File: src/rtl/tank_gfx_pkg.sv
// rtl/tank_gfx_pkg.sv - shared types and geometry for the tank sprite layers
package tank_gfx_pkg;
  typedef enum logic [1:0] {
    DIR_UP    = 2'd0,
    DIR_RIGHT = 2'd1,
    DIR_DOWN  = 2'd2,
    DIR_LEFT  = 2'd3
  } dir_t;

  localparam int SPR_SIZE     = 32;
  localparam int SPR_BITS     = $clog2(SPR_SIZE);
  localparam int H_RES        = 640;
  localparam int V_RES        = 480;
  localparam logic [3:0] TRANSP_IDX = 4'd0;
  localparam int FLASH_FRAMES = 16;
  localparam int FLASH_W      = $clog2(FLASH_FRAMES + 1);
endpackage

File: src/rtl/tank_sprite_addr_gen.sv
// rtl/tank_sprite_addr_gen.sv - bounding-box test and rotated sprite ROM address
module tank_sprite_addr_gen
  import tank_gfx_pkg::*;
(
  input  logic [9:0]            draw_x,
  input  logic [9:0]            draw_y,
  input  logic [9:0]            x_lat,
  input  logic [9:0]            y_lat,
  input  dir_t                  dir,
  output logic                  in_box,
  output logic [2*SPR_BITS-1:0] rom_address
);
  localparam logic [SPR_BITS-1:0] N_MAX = SPR_BITS'(SPR_SIZE - 1);

  logic [10:0]         dx, dy, xl, yl;
  logic                in_x, in_y, on_screen;
  logic [SPR_BITS-1:0] lx, ly, r, c;

  always_comb begin
    // 11-bit compare so a box straddling the right/bottom edge never wraps to 0
    dx        = {1'b0, draw_x};
    dy        = {1'b0, draw_y};
    xl        = {1'b0, x_lat};
    yl        = {1'b0, y_lat};
    in_x      = (dx >= xl) && (dx < xl + 11'(SPR_SIZE));
    in_y      = (dy >= yl) && (dy < yl + 11'(SPR_SIZE));
    on_screen = (x_lat < 10'(H_RES)) && (y_lat < 10'(V_RES));
    in_box    = in_x && in_y && on_screen;
    lx        = draw_x[SPR_BITS-1:0] - x_lat[SPR_BITS-1:0];
    ly        = draw_y[SPR_BITS-1:0] - y_lat[SPR_BITS-1:0];
    r         = ly;
    c         = lx;
    case (dir)
      DIR_UP:    begin r = ly;          c = lx;          end
      DIR_RIGHT: begin r = N_MAX - lx;  c = ly;          end
      DIR_DOWN:  begin r = N_MAX - ly;  c = N_MAX - lx;  end
      DIR_LEFT:  begin r = lx;          c = N_MAX - ly;  end
    endcase
    rom_address = in_box ? {r, c} : '0;
  end
endmodule

File: src/rtl/tank_sprite_layer.sv
// rtl/tank_sprite_layer.sv - one tank sprite: frame-latched position, hit flash,
// and a 2-stage pipeline aligned to the external sprite ROM's read latency
module tank_sprite_layer
  import tank_gfx_pkg::*;
(
  input  logic       vga_clk,
  input  logic       Reset,
  input  logic [9:0] DrawX,
  input  logic [9:0] DrawY,
  input  logic       blank,
  input  logic       frame_start,
  input  logic [9:0] tank_x,
  input  logic [9:0] tank_y,
  input  logic [1:0] tank_dir,
  input  logic       tank_alive,
  input  logic       hit_pulse,
  output logic [9:0] rom_address,
  input  logic [3:0] rom_q,
  output logic [3:0] pix_idx,
  output logic       pix_hit
);
  logic [9:0]         x_lat_q, x_lat_d, y_lat_q, y_lat_d;
  dir_t               dir_lat_q, dir_lat_d;
  logic               alive_lat_q, alive_lat_d;
  logic [FLASH_W-1:0] flash_cnt_q, flash_cnt_d;
  logic               in_box_q, in_box_d, blank_q, blank_d;
  logic               alive_q, alive_d, vis_q, vis_d;
  logic [3:0]         pix_idx_q, pix_idx_d;
  logic               pix_hit_q, pix_hit_d;
  logic               in_box;

  tank_sprite_addr_gen u_addr_gen (
    .draw_x      (DrawX),
    .draw_y      (DrawY),
    .x_lat       (x_lat_q),
    .y_lat       (y_lat_q),
    .dir         (dir_lat_q),
    .in_box      (in_box),
    .rom_address (rom_address)
  );

  always_comb begin
    x_lat_d     = x_lat_q;
    y_lat_d     = y_lat_q;
    dir_lat_d   = dir_lat_q;
    alive_lat_d = alive_lat_q;
    flash_cnt_d = flash_cnt_q;
    // Position only moves at frame boundaries so a frame is never torn
    if (frame_start) begin
      x_lat_d     = tank_x;
      y_lat_d     = tank_y;
      dir_lat_d   = dir_t'(tank_dir);
      alive_lat_d = tank_alive;
    end
    if (hit_pulse)
      flash_cnt_d = FLASH_W'(FLASH_FRAMES);
    else if (frame_start && flash_cnt_q != '0)
      flash_cnt_d = flash_cnt_q - 1'b1;

    in_box_d  = in_box;
    blank_d   = blank;
    alive_d   = alive_lat_q;
    vis_d     = (flash_cnt_q == '0) || !flash_cnt_q[1];

    pix_hit_d = in_box_q && blank_q && alive_q && vis_q && (rom_q != TRANSP_IDX);
    pix_idx_d = pix_hit_d ? rom_q : 4'd0;
  end

  always_ff @(posedge vga_clk) begin
    if (Reset) begin
      x_lat_q     <= '0;
      y_lat_q     <= '0;
      dir_lat_q   <= DIR_UP;
      alive_lat_q <= 1'b0;
      flash_cnt_q <= '0;
      in_box_q    <= 1'b0;
      blank_q     <= 1'b0;
      alive_q     <= 1'b0;
      vis_q       <= 1'b0;
      pix_idx_q   <= '0;
      pix_hit_q   <= 1'b0;
    end else begin
      x_lat_q     <= x_lat_d;
      y_lat_q     <= y_lat_d;
      dir_lat_q   <= dir_lat_d;
      alive_lat_q <= alive_lat_d;
      flash_cnt_q <= flash_cnt_d;
      in_box_q    <= in_box_d;
      blank_q     <= blank_d;
      alive_q     <= alive_d;
      vis_q       <= vis_d;
      pix_idx_q   <= pix_idx_d;
      pix_hit_q   <= pix_hit_d;
    end
  end

  assign pix_idx = pix_idx_q;
  assign pix_hit = pix_hit_q;
endmodule
File: config.mk
export PLATFORM = ihp-sg13g2
export DESIGN_NAME = tank_sprite_layer
export DESIGN_NICKNAME = d
export VERILOG_FILES = /design/src/rtl/tank_gfx_pkg.sv /design/src/rtl/tank_sprite_addr_gen.sv /design/src/rtl/tank_sprite_layer.sv
export SDC_FILE = /design/constraint.sdc
export NUM_CORES = 1
export LEC_CHECK = 0
export BUFFER_PORTS_ARGS = -buffer_cell sg13g2_buf_1
export CORE_ASPECT_RATIO = 1.25
export CORE_MARGIN = 25
export CORE_UTILIZATION = 40
export DETAILED_ROUTE_END_ITERATION = 12
export GPL_TIMING_DRIVEN = 0
export HOLD_SLACK_MARGIN = 0.08
export PLACE_DENSITY_LB_ADDON = 0.25
export SLEW_MARGIN = 25
export SYNTH_ARGS = -nofsm -noshare
export SYNTH_HDL_FRONTEND = slang
export SYNTH_HIERARCHICAL = 1
export SYNTH_SLANG_ARGS = --single-unit
File: constraint.sdc
create_clock -name vga_clk -period 2.5 [get_ports vga_clk]
set_clock_uncertainty 0.2 [all_clocks]
set_input_delay 0.125 -clock vga_clk [delete_from_list [all_inputs] [get_ports vga_clk]]
set_output_delay 0.125 -clock vga_clk [all_outputs]
set_load 0.01 [all_outputs]
# After elaboration in Yosys (flattened, before gate mapping)
# Cells that the tools add are included.
# totals
register_bits	37
wordCells	53
inputBits	52
# classes
n_addsub	7
reduce_logical	19
bitwise	1
n_eq_ne	3
muxes	5
order_cmp	6
# ops
operator	count
5-bit case mux with 4 select lines	2
10-bit by 6-bit adder with 11-bit output (second input constant)	2
10-bit by 11-bit less-than comparator with 1-bit output	2
10-bit greater-or-equal comparator	2
1-bit logical AND	10
10-bit less-than comparator (second input constant)	1
10-bit by 9-bit less-than comparator with 1-bit output (second input constant)	1
10-bit 2-to-1 mux	1
5-bit 2-to-1 mux	2
5-bit subtractor	2
5-bit subtractor (first input constant)	2
5-bit logical NOT	1
5-bit nonzero test	1
5-bit by 1-bit subtractor with 5-bit output (second input constant)	1
2-bit equality test (second input constant)	2
4-bit nonzero test	1
2-bit OR reduction	2
2-bit by 1-bit equality test with 1-bit output (second input constant)	1
2-bit logical NOT	1
2-bit nonzero test	1
1-bit logical NOT	1
1-bit logical OR	1
1-bit inverter	1

# Longest topological paths before layout
# Gate-level depths: netlist (run 1).
# logic_depth
depth_word	6
depth_mapped	10
ltp_nobuf	8

# Modules after synthesis
# The synthesis (run 1) kept the hierarchy.
# modules_own_cells
module	area_per_inst_um2	instances	cells_each
tank_sprite_layer	2815.9	1	150
tank_sprite_addr_gen	2249.8	1	227

# Worst setup path after synthesis (run 1)
# Ideal clock, no wire load.
# synth_path
path_kind	register to output
from	register y_lat_q[5]
to	output rom_address[8]
path_slack_ps	895
n_path_buf	2
arrival_ps	1280
required_ps	2175
stages_incl_launch_ff	10
cell_sequence	dfrbpq_1 -> buf_8 -> nand3_1 -> o21ai_1 -> a21oi_1 -> a21o_1 -> a221oi_1 -> nand4_1 -> buf_4 -> nor4_2
# synth_between
elab_chain_cells	6
elab_cells_between_ends	9
classes_between	add/sub (1); order compare (3); mux (1); reduce/logical (4)
# synth_rtl
item	line_no	rtl
start: declaration	tank_sprite_layer.sv:22	logic [9:0] x_lat_q, x_lat_d, y_lat_q, y_lat_d;
start signal: assignment	tank_sprite_layer.sv:84	y_lat_q <= y_lat_d;
10-bit by 6-bit adder with 11-bit output	tank_sprite_addr_gen.sv:26	in_y = (dy >= yl) && (dy < yl + 11'(SPR_SIZE));
10-bit by 11-bit less-than comparator with 1-bit output	tank_sprite_addr_gen.sv:26	
1-bit logical AND	tank_sprite_addr_gen.sv:26	
1-bit logical AND	tank_sprite_addr_gen.sv:28	in_box = in_x && in_y && on_screen;
1-bit logical AND (*)	tank_sprite_addr_gen.sv:28	
10-bit 2-to-1 mux (*)	tank_sprite_addr_gen.sv:39	rom_address = in_box ? {r, c} : '0;
end: declaration	tank_sprite_layer.sv:17	output logic [9:0] rom_address,
# Mark *: on every way between the ends. The rest lies on a longest branch, timed or not.

# Worst setup path after layout (run 1)
# layout_path
from	register x_lat_q[6]
to	output rom_address[5]
# layout_between
elab_chain_cells	6
elab_cells_between_ends	9
classes_between	add/sub (1); order compare (3); mux (1); reduce/logical (4)
# layout_rtl
item	line_no	rtl
start: declaration	tank_sprite_layer.sv:22	
start signal: assignment	tank_sprite_layer.sv:83	x_lat_q <= x_lat_d;
10-bit by 6-bit adder with 11-bit output	tank_sprite_addr_gen.sv:25	in_x = (dx >= xl) && (dx < xl + 11'(SPR_SIZE));
10-bit by 11-bit less-than comparator with 1-bit output	tank_sprite_addr_gen.sv:25	
1-bit logical AND	tank_sprite_addr_gen.sv:25	
1-bit logical AND	tank_sprite_addr_gen.sv:28	
1-bit logical AND (*)	tank_sprite_addr_gen.sv:28	
10-bit 2-to-1 mux (*)	tank_sprite_addr_gen.sv:39	
# Marks and branches as above.

==> results of run 1 <==
[area by class of cell]
type | instances | area share [%]
clock buffers | 9 | 1.94
clock inverters | 3 | 0.242
tie cells | 37 | 3.98
repair buffers | 125 | 18.9
inverters | 15 | 1.21
flip-flops and latches | 37 | 26.9
plain buffers | 14 | 2.15
multi-input cells | 310 | 44.7
[Yosys cell counts]
master,count
a21oi_1,47
nand2b_1,47
nand2_1,42
dfrbpq_1,37
nor2_1,27
o21ai_1,25
nor2b_1,21
xnor2_1,18
inv_1,15
nor3_1,11
and2_1,8
nand3_1,8
a221oi_1,7
buf_2,7
nor4_1,7
a21o_1,6
mux2_1,6
or2_1,5
xor2_1,5
buf_1,4
nand4_1,4
and3_1,3
a22oi_1,2
buf_4,2
nand2b_2,2
nand3b_1,2
or3_1,2
and4_1,1
buf_8,1
nor2_2,1
nor3_2,1
nor4_2,1
or4_1,1
tiehi,1
[how the worst max path moves through the flow]
stage / depth (start not counted) / startpoint / endpoint / slack [ns]
finish: 12 / x_lat_q[6] / rom_address[5] / 0.23
global route: 12 / y_lat_q[5] / rom_address[3] / 0.05
CTS: 12 / y_lat_q[5] / rom_address[3] / 0.06
detailed placement: 12 / y_lat_q[5] / rom_address[3] / 0.31
global placement: 10 / DrawY[3] / rom_address[8] / 0.57
floorplan: 9 / y_lat_q[5] / rom_address[8] / 0.89
[registers in the layout, indices dropped and copies added (netlist names)]
| register | count |
|---|---|
| vis_q | 1 |
| blank_q | 1 |
| alive_d | 1 |
| pix_hit | 1 |
| pix_idx | 4 |
| in_box_q | 1 |
| alive_q | 1 |
| y_lat_q | 10 |
| flash_cnt_q | 5 |
| dir_lat_q | 2 |
| x_lat_q | 10 |
[cells by family (layout without fill, tap and decap cells)]
family / after synthesis / after routing
AND/OR/NAND/NOR: 194 / 194
AO/OA/AOI/OAI: 87 / 87
flip-flops: 37 / 37
buffers and inverters: 29 / 166
XOR/XNOR: 23 / 23
multiplexers: 6 / 6
other: 1 / 37
[layer usage]
layer | global-route usage [%] | vias to the layer above
Metal2 | 18.0 | 1345
Metal4 | 0 | 0
Metal3 | 8.40 | 55
Metal5 | 0 | -
Metal1 | - | 1622
[repair_timing]
item                       CTS  global route
hold buffers                40             0
setup endpoints to repair    0             8
setup buffers                0             3
hold endpoints to repair    34             0
resized for setup            0             2
[power breakdown]
part	internal [W]	switching [W]
sequential	0.000828	0.0000165
clock	0.000135	0.000135
combinational	0.000139	0.000129
[metrics by stage]
step | total power (W) | util [%] | worst slack (ns)
2_1_floorplan | 0.00101 | - | 0.895
3_3_place_gp | 0.00107 | 48.1 | 0.572
3_5_place_dp | 0.00108 | 49.0 | 0.313
4_1_cts | 0.00138 | 55.7 | 0.0629
5_1_grt | 0.00144 | 55.9 | 0.0542
6_report | 0.00138 | 55.9 | 0.235
==> results.json, run 1 <==
{
  "outcome": "complete, no violations",
  "synth-simple-area-share_pct": 34.0,
  "cp_num_buf_inv": 5,
  "required_ns": 2.17,
  "min_from": "alive_d",
  "die_h_microns": 176,
  "worst_slew_pin_slew_ns": 0.283,
  "fin_crit_sh_pct": 90.6,
  "synth_comb_area_leader": "simple AND/OR/NAND/NOR gates",
  "crit_chain": "buf_2 -> buf_1 -> and4_1 -> nor2_1 -> nor4_1 -> o21ai_1 -> a221oi_1 -> nand4_1 -> buf_4 -> buf_2 -> nor2_1 -> buf_1",
  "die_w_microns": 151,
  "wl_microns": 12300,
  "dpl-instance-area_sq_um": 5920,
  "setup_viol": 0,
  "ys_seq_area_share_pct": 35.8,
  "hold_slack_ns": 0.0828,
  "metal4_length_microns": 236,
  "powerDensity_nw_per_um2": 205,
  "dpl.hpwl_microns": 9610,
  "n_tap_cell": 0,
  "synth_cell_types": 34,
  "maxSlewHeadroom_pct": 88.7,
  "critPathSlowestCell": "and4_1",
  "cts_made_buffers": 9,
  "core_sq_um": 12100,
  "dr_total_vias": 3022,
  "synth_cells": 377,
  "drcViolationCount": 0,
  "grt_pass1_wl_microns": 18800,
  "drive_gt1_share_pct": 4.73,
  "wl_metal3_microns": 4710,
  "final_area_sq_um": 6750,
  "clock-sinks": 37,
  "cpPeakStageDelay_ns": 0.22,
  "h-tree-depth": 3,
  "fmax_mhz": 441,
  "nets": 601,
  "vdd_drop_max_v": 0.00134,
  "r2r_end": "in_box_q",
  "start_util_pct": 41.9,
  "portBuffers": 66,
  "final-hold-violation-count": 0,
  "final_max_slew_viol_count": 0,
  "synth_top_area_share_pct": 35.8,
  "fill_cells": 707,
  "leakagePower_nw": 364,
  "ys_top_cells_by_area": "dfrbpq_1, a21oi_1, nand2b_1, nand2_1, xnor2_1",
  "r2r-start": "x_lat_q[6]",
  "antenna_found_initial": 0,
  "avgSynthCellArea_sq_um": 13.4,
  "cts_root_buffer": "buf_4",
  "tns_ns": 0,
  "cpLargestDelayFamily": "simple AND/OR/NAND/NOR gates",
  "num_rows": 32,
  "synth-xor-area-share_pct": 6.59,
  "first_global_vias": 2923,
  "r2r.worst_path.cells": 12,
  "ant_nets": 0,
  "layout_commonest_cell": "buf_1",
  "layout_common_cells": "buf_1, nand2b_1, a21oi_1",
  "critPathMaxFanout": 8,
  "dr.pass1.iters": 4,
  "hold_path.class": "reg2reg",
  "metal2_length_microns": 7370,
  "startpoint_type": "register",
  "r2r_slack_ns": 0.51,
  "max_cap_viol_count": 0,
  "gr-total-overflow": 0,
  "grtUsageTotal_pct": 6.34,
  "dp.cells": 495,
  "synth-compound-area-share_pct": 16.8,
  "clkTransAtPathRegs_ns": 0.04,
  "path_class": "reg2out",
  "synth_top_area_cell": "dfrbpq_1",
  "worstPathArrival_ns": 1.94,
  "post-route-min-period_ns": 2.27,
  "drv_fanout": 0,
  "hold_depth": 1,
  "n_antenna_cell": 0,
  "wl_per_cell_microns": 22.4,
  "stdcell_count": 550,
  "grt_max_degree": 9,
  "grt_setup_unrepaired": "false",
  "area_growth_pct": 33.2,
  "hold-path-endpoint": "alive_q",
  "cts_buffer_depth": 2,
  "syn_area_sq_um": 5070,
  "place_congestion": 0.507,
  "synth_seq_cells": 37,
  "clk_latency_ns": 0.22,
  "io_pins": 67,
  "drt-vias-per-instance": 5.49,
  "die_area_sq_um": 26500,
  "seq_area_sq_um": 1810,
  "ys_warn_count": 4,
  "synthMuxAreaShare_pct": 2.15,
  "endpoint_kind": "output pin",
  "tritoncts": "done",
  "drt-initial-drc-count": 180,
  "dr.max_layer_used": "Metal4",
  "multi_input_area_sq_um": 3020
}
No activity file was read; power rests on OpenSTA's default activity.
==> run 2, diff against run 1 <==
--- a/config.mk
+++ b/config.mk
@@ -6,7 +6,6 @@
 export NUM_CORES = 1
 export LEC_CHECK = 0
 export BUFFER_PORTS_ARGS = -buffer_cell sg13g2_buf_1
-export CORE_ASPECT_RATIO = 1.25
 export CORE_MARGIN = 25
 export CORE_UTILIZATION = 40
 export DETAILED_ROUTE_END_ITERATION = 12
==> results.json, run 2 (same netlist as run 1, synthesis figures left out) <==
{
  "p_sw_w": 0.000287,
  "seq_area_sq_um": 1810,
  "start_util_pct": 41.3,
  "gr-total-overflow": 0,
  "drt-vias-per-instance": 5.48,
  "dr_total_vias": 3026,
  "n_tap_cell": 0,
  "grt_max_degree": 9,
  "fin_crit_sh_pct": 92.8,
  "fill_cells": 757,
  "wl_metal3_microns": 5020,
  "startpoint_type": "register",
  "outcome": "complete, no violations",
  "final-hold-violation-count": 0,
  "hold_slack_ns": 0.0795,
  "core_sq_um": 12300,
  "drt-initial-drc-count": 147,
  "h-tree-depth": 3,
  "layout_commonest_cell": "buf_1",
  "io_pins": 67,
  "nets": 603,
  "drive_gt1_share_pct": 5.07,
  "worstPathArrival_ns": 1.99,
  "dpl-instance-area_sq_um": 5920,
  "critPathMaxFanout": 8,
  "cts_buffer_depth": 2,
  "grtUsageTotal_pct": 6.38,
  "post-route-min-period_ns": 2.32,
  "required_ns": 2.17,
  "final_max_slew_viol_count": 0,
  "num_rows": 29,
  "dpl.hpwl_microns": 9650,
  "n_antenna_cell": 0,
  "place_congestion": 0.497,
  "wl_microns": 12300,
  "first_global_vias": 3055,
  "die_area_sq_um": 26400,
  "metal4_length_microns": 621,
  "area_growth_pct": 33.7,
  "fin_util_pct": 55.3,
  "endpoint_kind": "output pin",
  "maxSlewHeadroom_pct": 88.0,
  "power_frac_seq_pct": 60.6,
  "fin_total_pwr_w": 0.00139,
  "worst_slew_pin_slew_ns": 0.302,
  "fmax_mhz": 431,
  "clkTransAtPathRegs_ns": 0.04,
  "cts_made_buffers": 9,
  "die_w_microns": 163,
  "tns_ns": 0,
  "powerDensity_nw_per_um2": 205,
  "cts_root_buffer": "buf_4",
  "final_area_sq_um": 6770,
  "grt_pass1_wl_microns": 19200,
  "max_cap_viol_count": 0,
  "vdd_drop_max_v": 0.00207,
  "layout_common_cells": "buf_1, nand2b_1, a21oi_1",
  "multi_input_area_sq_um": 3020,
  "clock-sinks": 37,
  "hold_path.class": "reg2reg",
  "power.internal_w": 0.00110,
  "dr.pass1.iters": 4,
  "p_sw_share_pct": 20.7,
  "ant_nets": 0,
  "comb_power_share_pct": 19.3,
  "drv_fanout": 0,
  "top_regs": "x_lat_q x10, y_lat_q x10, flash_cnt_q x5",
  "leakagePower_nw": 368,
  "antenna_found_initial": 0,
  "metal2_length_microns": 6610,
  "portBuffers": 66,
  "clk_latency_ns": 0.22,
  "wl_per_cell_microns": 22.2,
  "path_class": "reg2out",
  "setup_viol": 0,
  "clkPwrFrac_pct": 20.1,
  "drcViolationCount": 0,
  "die_h_microns": 163,
  "tritoncts": "done"
}
run 2: timing repair:
action	CTS	global route
setup endpoints to repair	1	8
setup buffers	1	3
hold buffers	41	0
hold endpoints to repair	34	0
resized for setup	0	3
pin swaps	1	3
run 2: power groups by stage:
| stage | Clock (W) | Sequential, W | Combinational, W |
|---|---|---|---|
| 2_1_floorplan | 0 | 0.000848 | 0.000161 |
| 3_3_place_gp | 0 | 0.000852 | 0.000214 |
| 3_5_place_dp | 0 | 0.000852 | 0.000229 |
| 4_1_cts | 0.000290 | 0.000842 | 0.000265 |
| 5_1_grt | 0.000314 | 0.000844 | 0.000298 |
| 6_report | 0.000279 | 0.000842 | 0.000268 |
run 2: layout make-up:
type / count / share of cell area, %
Sequential cell: 37 / 26.8
Clock inverter: 3 / 0.241
Tie cell: 37 / 3.96
Timing Repair Buffer: 127 / 19.2
Multi-Input combinational cell: 310 / 44.6
Clock buffer: 9 / 1.93
Buffer: 14 / 2.14
Inverter: 15 / 1.21
run 2: critical path, cell delays in order (launching register included):
cell	delay (ns)
dfrbpq_1	0.21
buf_8	0.08
buf_2	0.10
nand3_1	0.14
buf_1	0.11
nand2_1	0.05
a21oi_1	0.07
a21o_1	0.14
a221oi_1	0.20
nand4_1	0.16
buf_4	0.12
buf_2	0.11
nor4_2	0.14
buf_1	0.12
run 2: final timing paths:
path	cells past startpoint	slack, ns	from	end
worst max-delay path	13	0.18	y_lat_q[5]	rom_address[8]
worst min-delay path	1	0.08	alive_d	alive_q
worst max register to register	12	0.65	y_lat_q[5]	in_box_q
worst min register to register	1	0.08	alive_d	alive_q
run 2: per-stage QoR:
step | instances | setup WS (ns)
6_report | 552 | 0.180
3_5_place_dp | 495 | 0.230
5_1_grt | 552 | -0.0304
2_1_floorplan | 413 | 0.895
3_3_place_gp | 479 | 0.512
4_1_cts | 549 | 0.0416
run 2: routing by layer:
| metal | global-route usage, % | part of all wire (%) |
|---|---|---|
| Metal2 | 16.6 | 54 |
| Metal3 | 9.40 | 41 |
| Metal4 | 0.431 | 5.1 |
| Metal5 | 0 | 0.16 |
==> run 3, diff against run 2 <==
==> constraint.sdc (replaced) <==
create_clock -name vga_clk -period 2.7 [get_ports vga_clk]
set_clock_uncertainty 0.2 [all_clocks]
set_input_delay 0.135 -clock vga_clk [delete_from_list [all_inputs] [get_ports vga_clk]]
set_output_delay 0.135 -clock vga_clk [all_outputs]
set_load 0.01 [all_outputs]
==> results.json, run 3 (same netlist as run 1, synthesis figures left out) <==
{
  "outcome": "complete, no violations",
  "required_ns": 2.37,
  "grtUsageTotal_pct": 6.37,
  "drv_fanout": 0,
  "antenna_found_initial": 0,
  "startpoint_type": "register",
  "fin_crit_sh_pct": 90.5,
  "hold_path.class": "reg2reg",
  "place_congestion": 0.497,
  "r2r_slack_ns": 0.78,
  "clkTransAtPathRegs_ns": 0.04,
  "tns_ns": 0,
  "final_max_slew_viol_count": 0,
  "wl_microns": 12100,
  "post-route-min-period_ns": 2.44,
  "grt_setup_unrepaired": "false",
  "pre_cts_slack_ns": 0.420,
  "cts_root_buffer": "buf_4",
  "comb_power_share_pct": 19.2,
  "r2r-start": "y_lat_q[5]",
  "nets": 600,
  "powerDensity_nw_per_um2": 190,
  "vdd_drop_max_v": 0.00191,
  "drcViolationCount": 0,
  "worst_slew_pin_slew_ns": 0.306,
  "post_cts_resize_count": 0,
  "num_rows": 29,
  "path_class": "reg2out",
  "grt_max_degree": 9,
  "clock-sinks": 37,
  "max_cap_viol_count": 0,
  "fin_ws_ns": 0.255,
  "first_global_vias": 3049,
  "dr.pass1.iters": 4,
  "layout_commonest_cell": "buf_1",
  "portBuffers": 66,
  "cts_made_buffers": 9,
  "layout_common_cells": "buf_1, nand2b_1, a21oi_1",
  "die_w_microns": 163,
  "wl_per_cell_microns": 22.0,
  "worstPathArrival_ns": 2.11,
  "p_sw_w": 0.000265,
  "cts_buffer_depth": 2,
  "p_sw_share_pct": 20.6,
  "fmax_mhz": 409,
  "leakagePower_nw": 370,
  "drt-vias-per-instance": 5.41,
  "n_tap_cell": 0,
  "top_regs": "x_lat_q x10, y_lat_q x10, flash_cnt_q x5",
  "final-hold-violation-count": 0,
  "dpl.hpwl_microns": 9650,
  "h-tree-depth": 3,
  "drive_gt1_share_pct": 4.37,
  "area_growth_pct": 33.2,
  "setup_viol": 0,
  "io_pins": 67,
  "power_frac_seq_pct": 60.7,
  "ant_nets": 0,
  "grt_pass1_wl_microns": 19100,
  "dr_total_vias": 2971,
  "tritoncts": "done",
  "gr-total-overflow": 0,
  "die_h_microns": 163,
  "core_sq_um": 12300,
  "endpoint_kind": "output pin",
  "critPathMaxFanout": 8,
  "start_util_pct": 41.3,
  "power.internal_w": 0.00102,
  "drt-initial-drc-count": 190,
  "die_area_sq_um": 26400,
  "clk_latency_ns": 0.22,
  "r2r.worst_path.cells": 11,
  "r2r_end": "in_box_q",
  "fin_total_pwr_w": 0.00128,
  "worstSetupEndpoint": "rom_address[8]",
  "maxSlewHeadroom_pct": 87.8,
  "n_antenna_cell": 0,
  "fin_util_pct": 55.0,
  "crit_path_start": "y_lat_q[5]",
  "clkPwrFrac_pct": 20.1
}
-- run 3: changes by cell type in the layout (fill, tap and decap cells not counted) --
| cell | delta |
|---|---|
| buf_2 | -4 |
| buf_1 | +1 |
-- run 3: final cells by class --
cell class                 count  area (sq um)
buffer                        14           145
clock buffer                   9           131
clock inverter                 3          16.3
fill                         757          5510
inverter                      15          81.6
multi-input combinational    310          3020
sequential                    37          1810
tie                           37           269
timing repair buffer         124          1270
-- run 3: timing repair --
| action | in CTS | in global routing |
|---|---|---|
| hold buffers | 41 | 0 |
| setup buffers | 0 | 1 |
| hold endpoints to repair | 34 | 0 |
| endpoints found under the setup margin | 0 | 1 |
-- run 3: per-stage QoR --
step / hold slack, ns / instances / cell area, sq um
final: 0.0795 / 549 / 6750
after floorplan: 0.0215 / 413 / 5330
after CTS: 0.0817 / 548 / 6740
after detailed placement: 0.0697 / 495 / 5920
after global placement: 0.0617 / 479 / 5810
after global routing: 0.0897 / 549 / 6750
-- run 3: per-layer routing --
metal   wire (microns)  global-route usage, %
Metal2            6470                   16.5
Metal3            5020                   9.39
Metal5               0                      0
Metal4             603                  0.431
-- run 3: worst max-delay path, stage by stage (launching register included) --
cell and delay (ns):
dfrbpq_1 0.21, buf_8 0.08, buf_1 0.13, nand3_1 0.15, o21ai_1 0.12, a21oi_1 0.09, a21o_1 0.14, a221oi_1 0.20
nand4_1 0.22, buf_4 0.13, buf_1 0.14, nor4_2 0.15, buf_1 0.12
-- run 3: how the worst min path moves through the flow --
stage | startpoint | to | slack [ns] | cells after the start
final | alive_d | alive_q | 0.08 | 1
after global routing | alive_d | alive_q | 0.09 | 1
after CTS | alive_d | alive_q | 0.08 | 1
after detailed placement | alive_d | alive_q | 0.07 | 1
after global placement | alive_d | alive_q | 0.06 | 1
after floorplan | rom_q[0] | pix_idx[0] | 0.02 | 1
-- run 3: power by group through the flow --
stage | registers [W] | clock network [W] | logic [W]
3_5_place_dp | 0.000789 | 0 | 0.000212
4_1_cts | 0.000779 | 0.000269 | 0.000245
3_3_place_gp | 0.000789 | 0 | 0.000198
6_report | 0.000780 | 0.000258 | 0.000247
5_1_grt | 0.000782 | 0.000290 | 0.000275
2_1_floorplan | 0.000785 | 0 | 0.000149
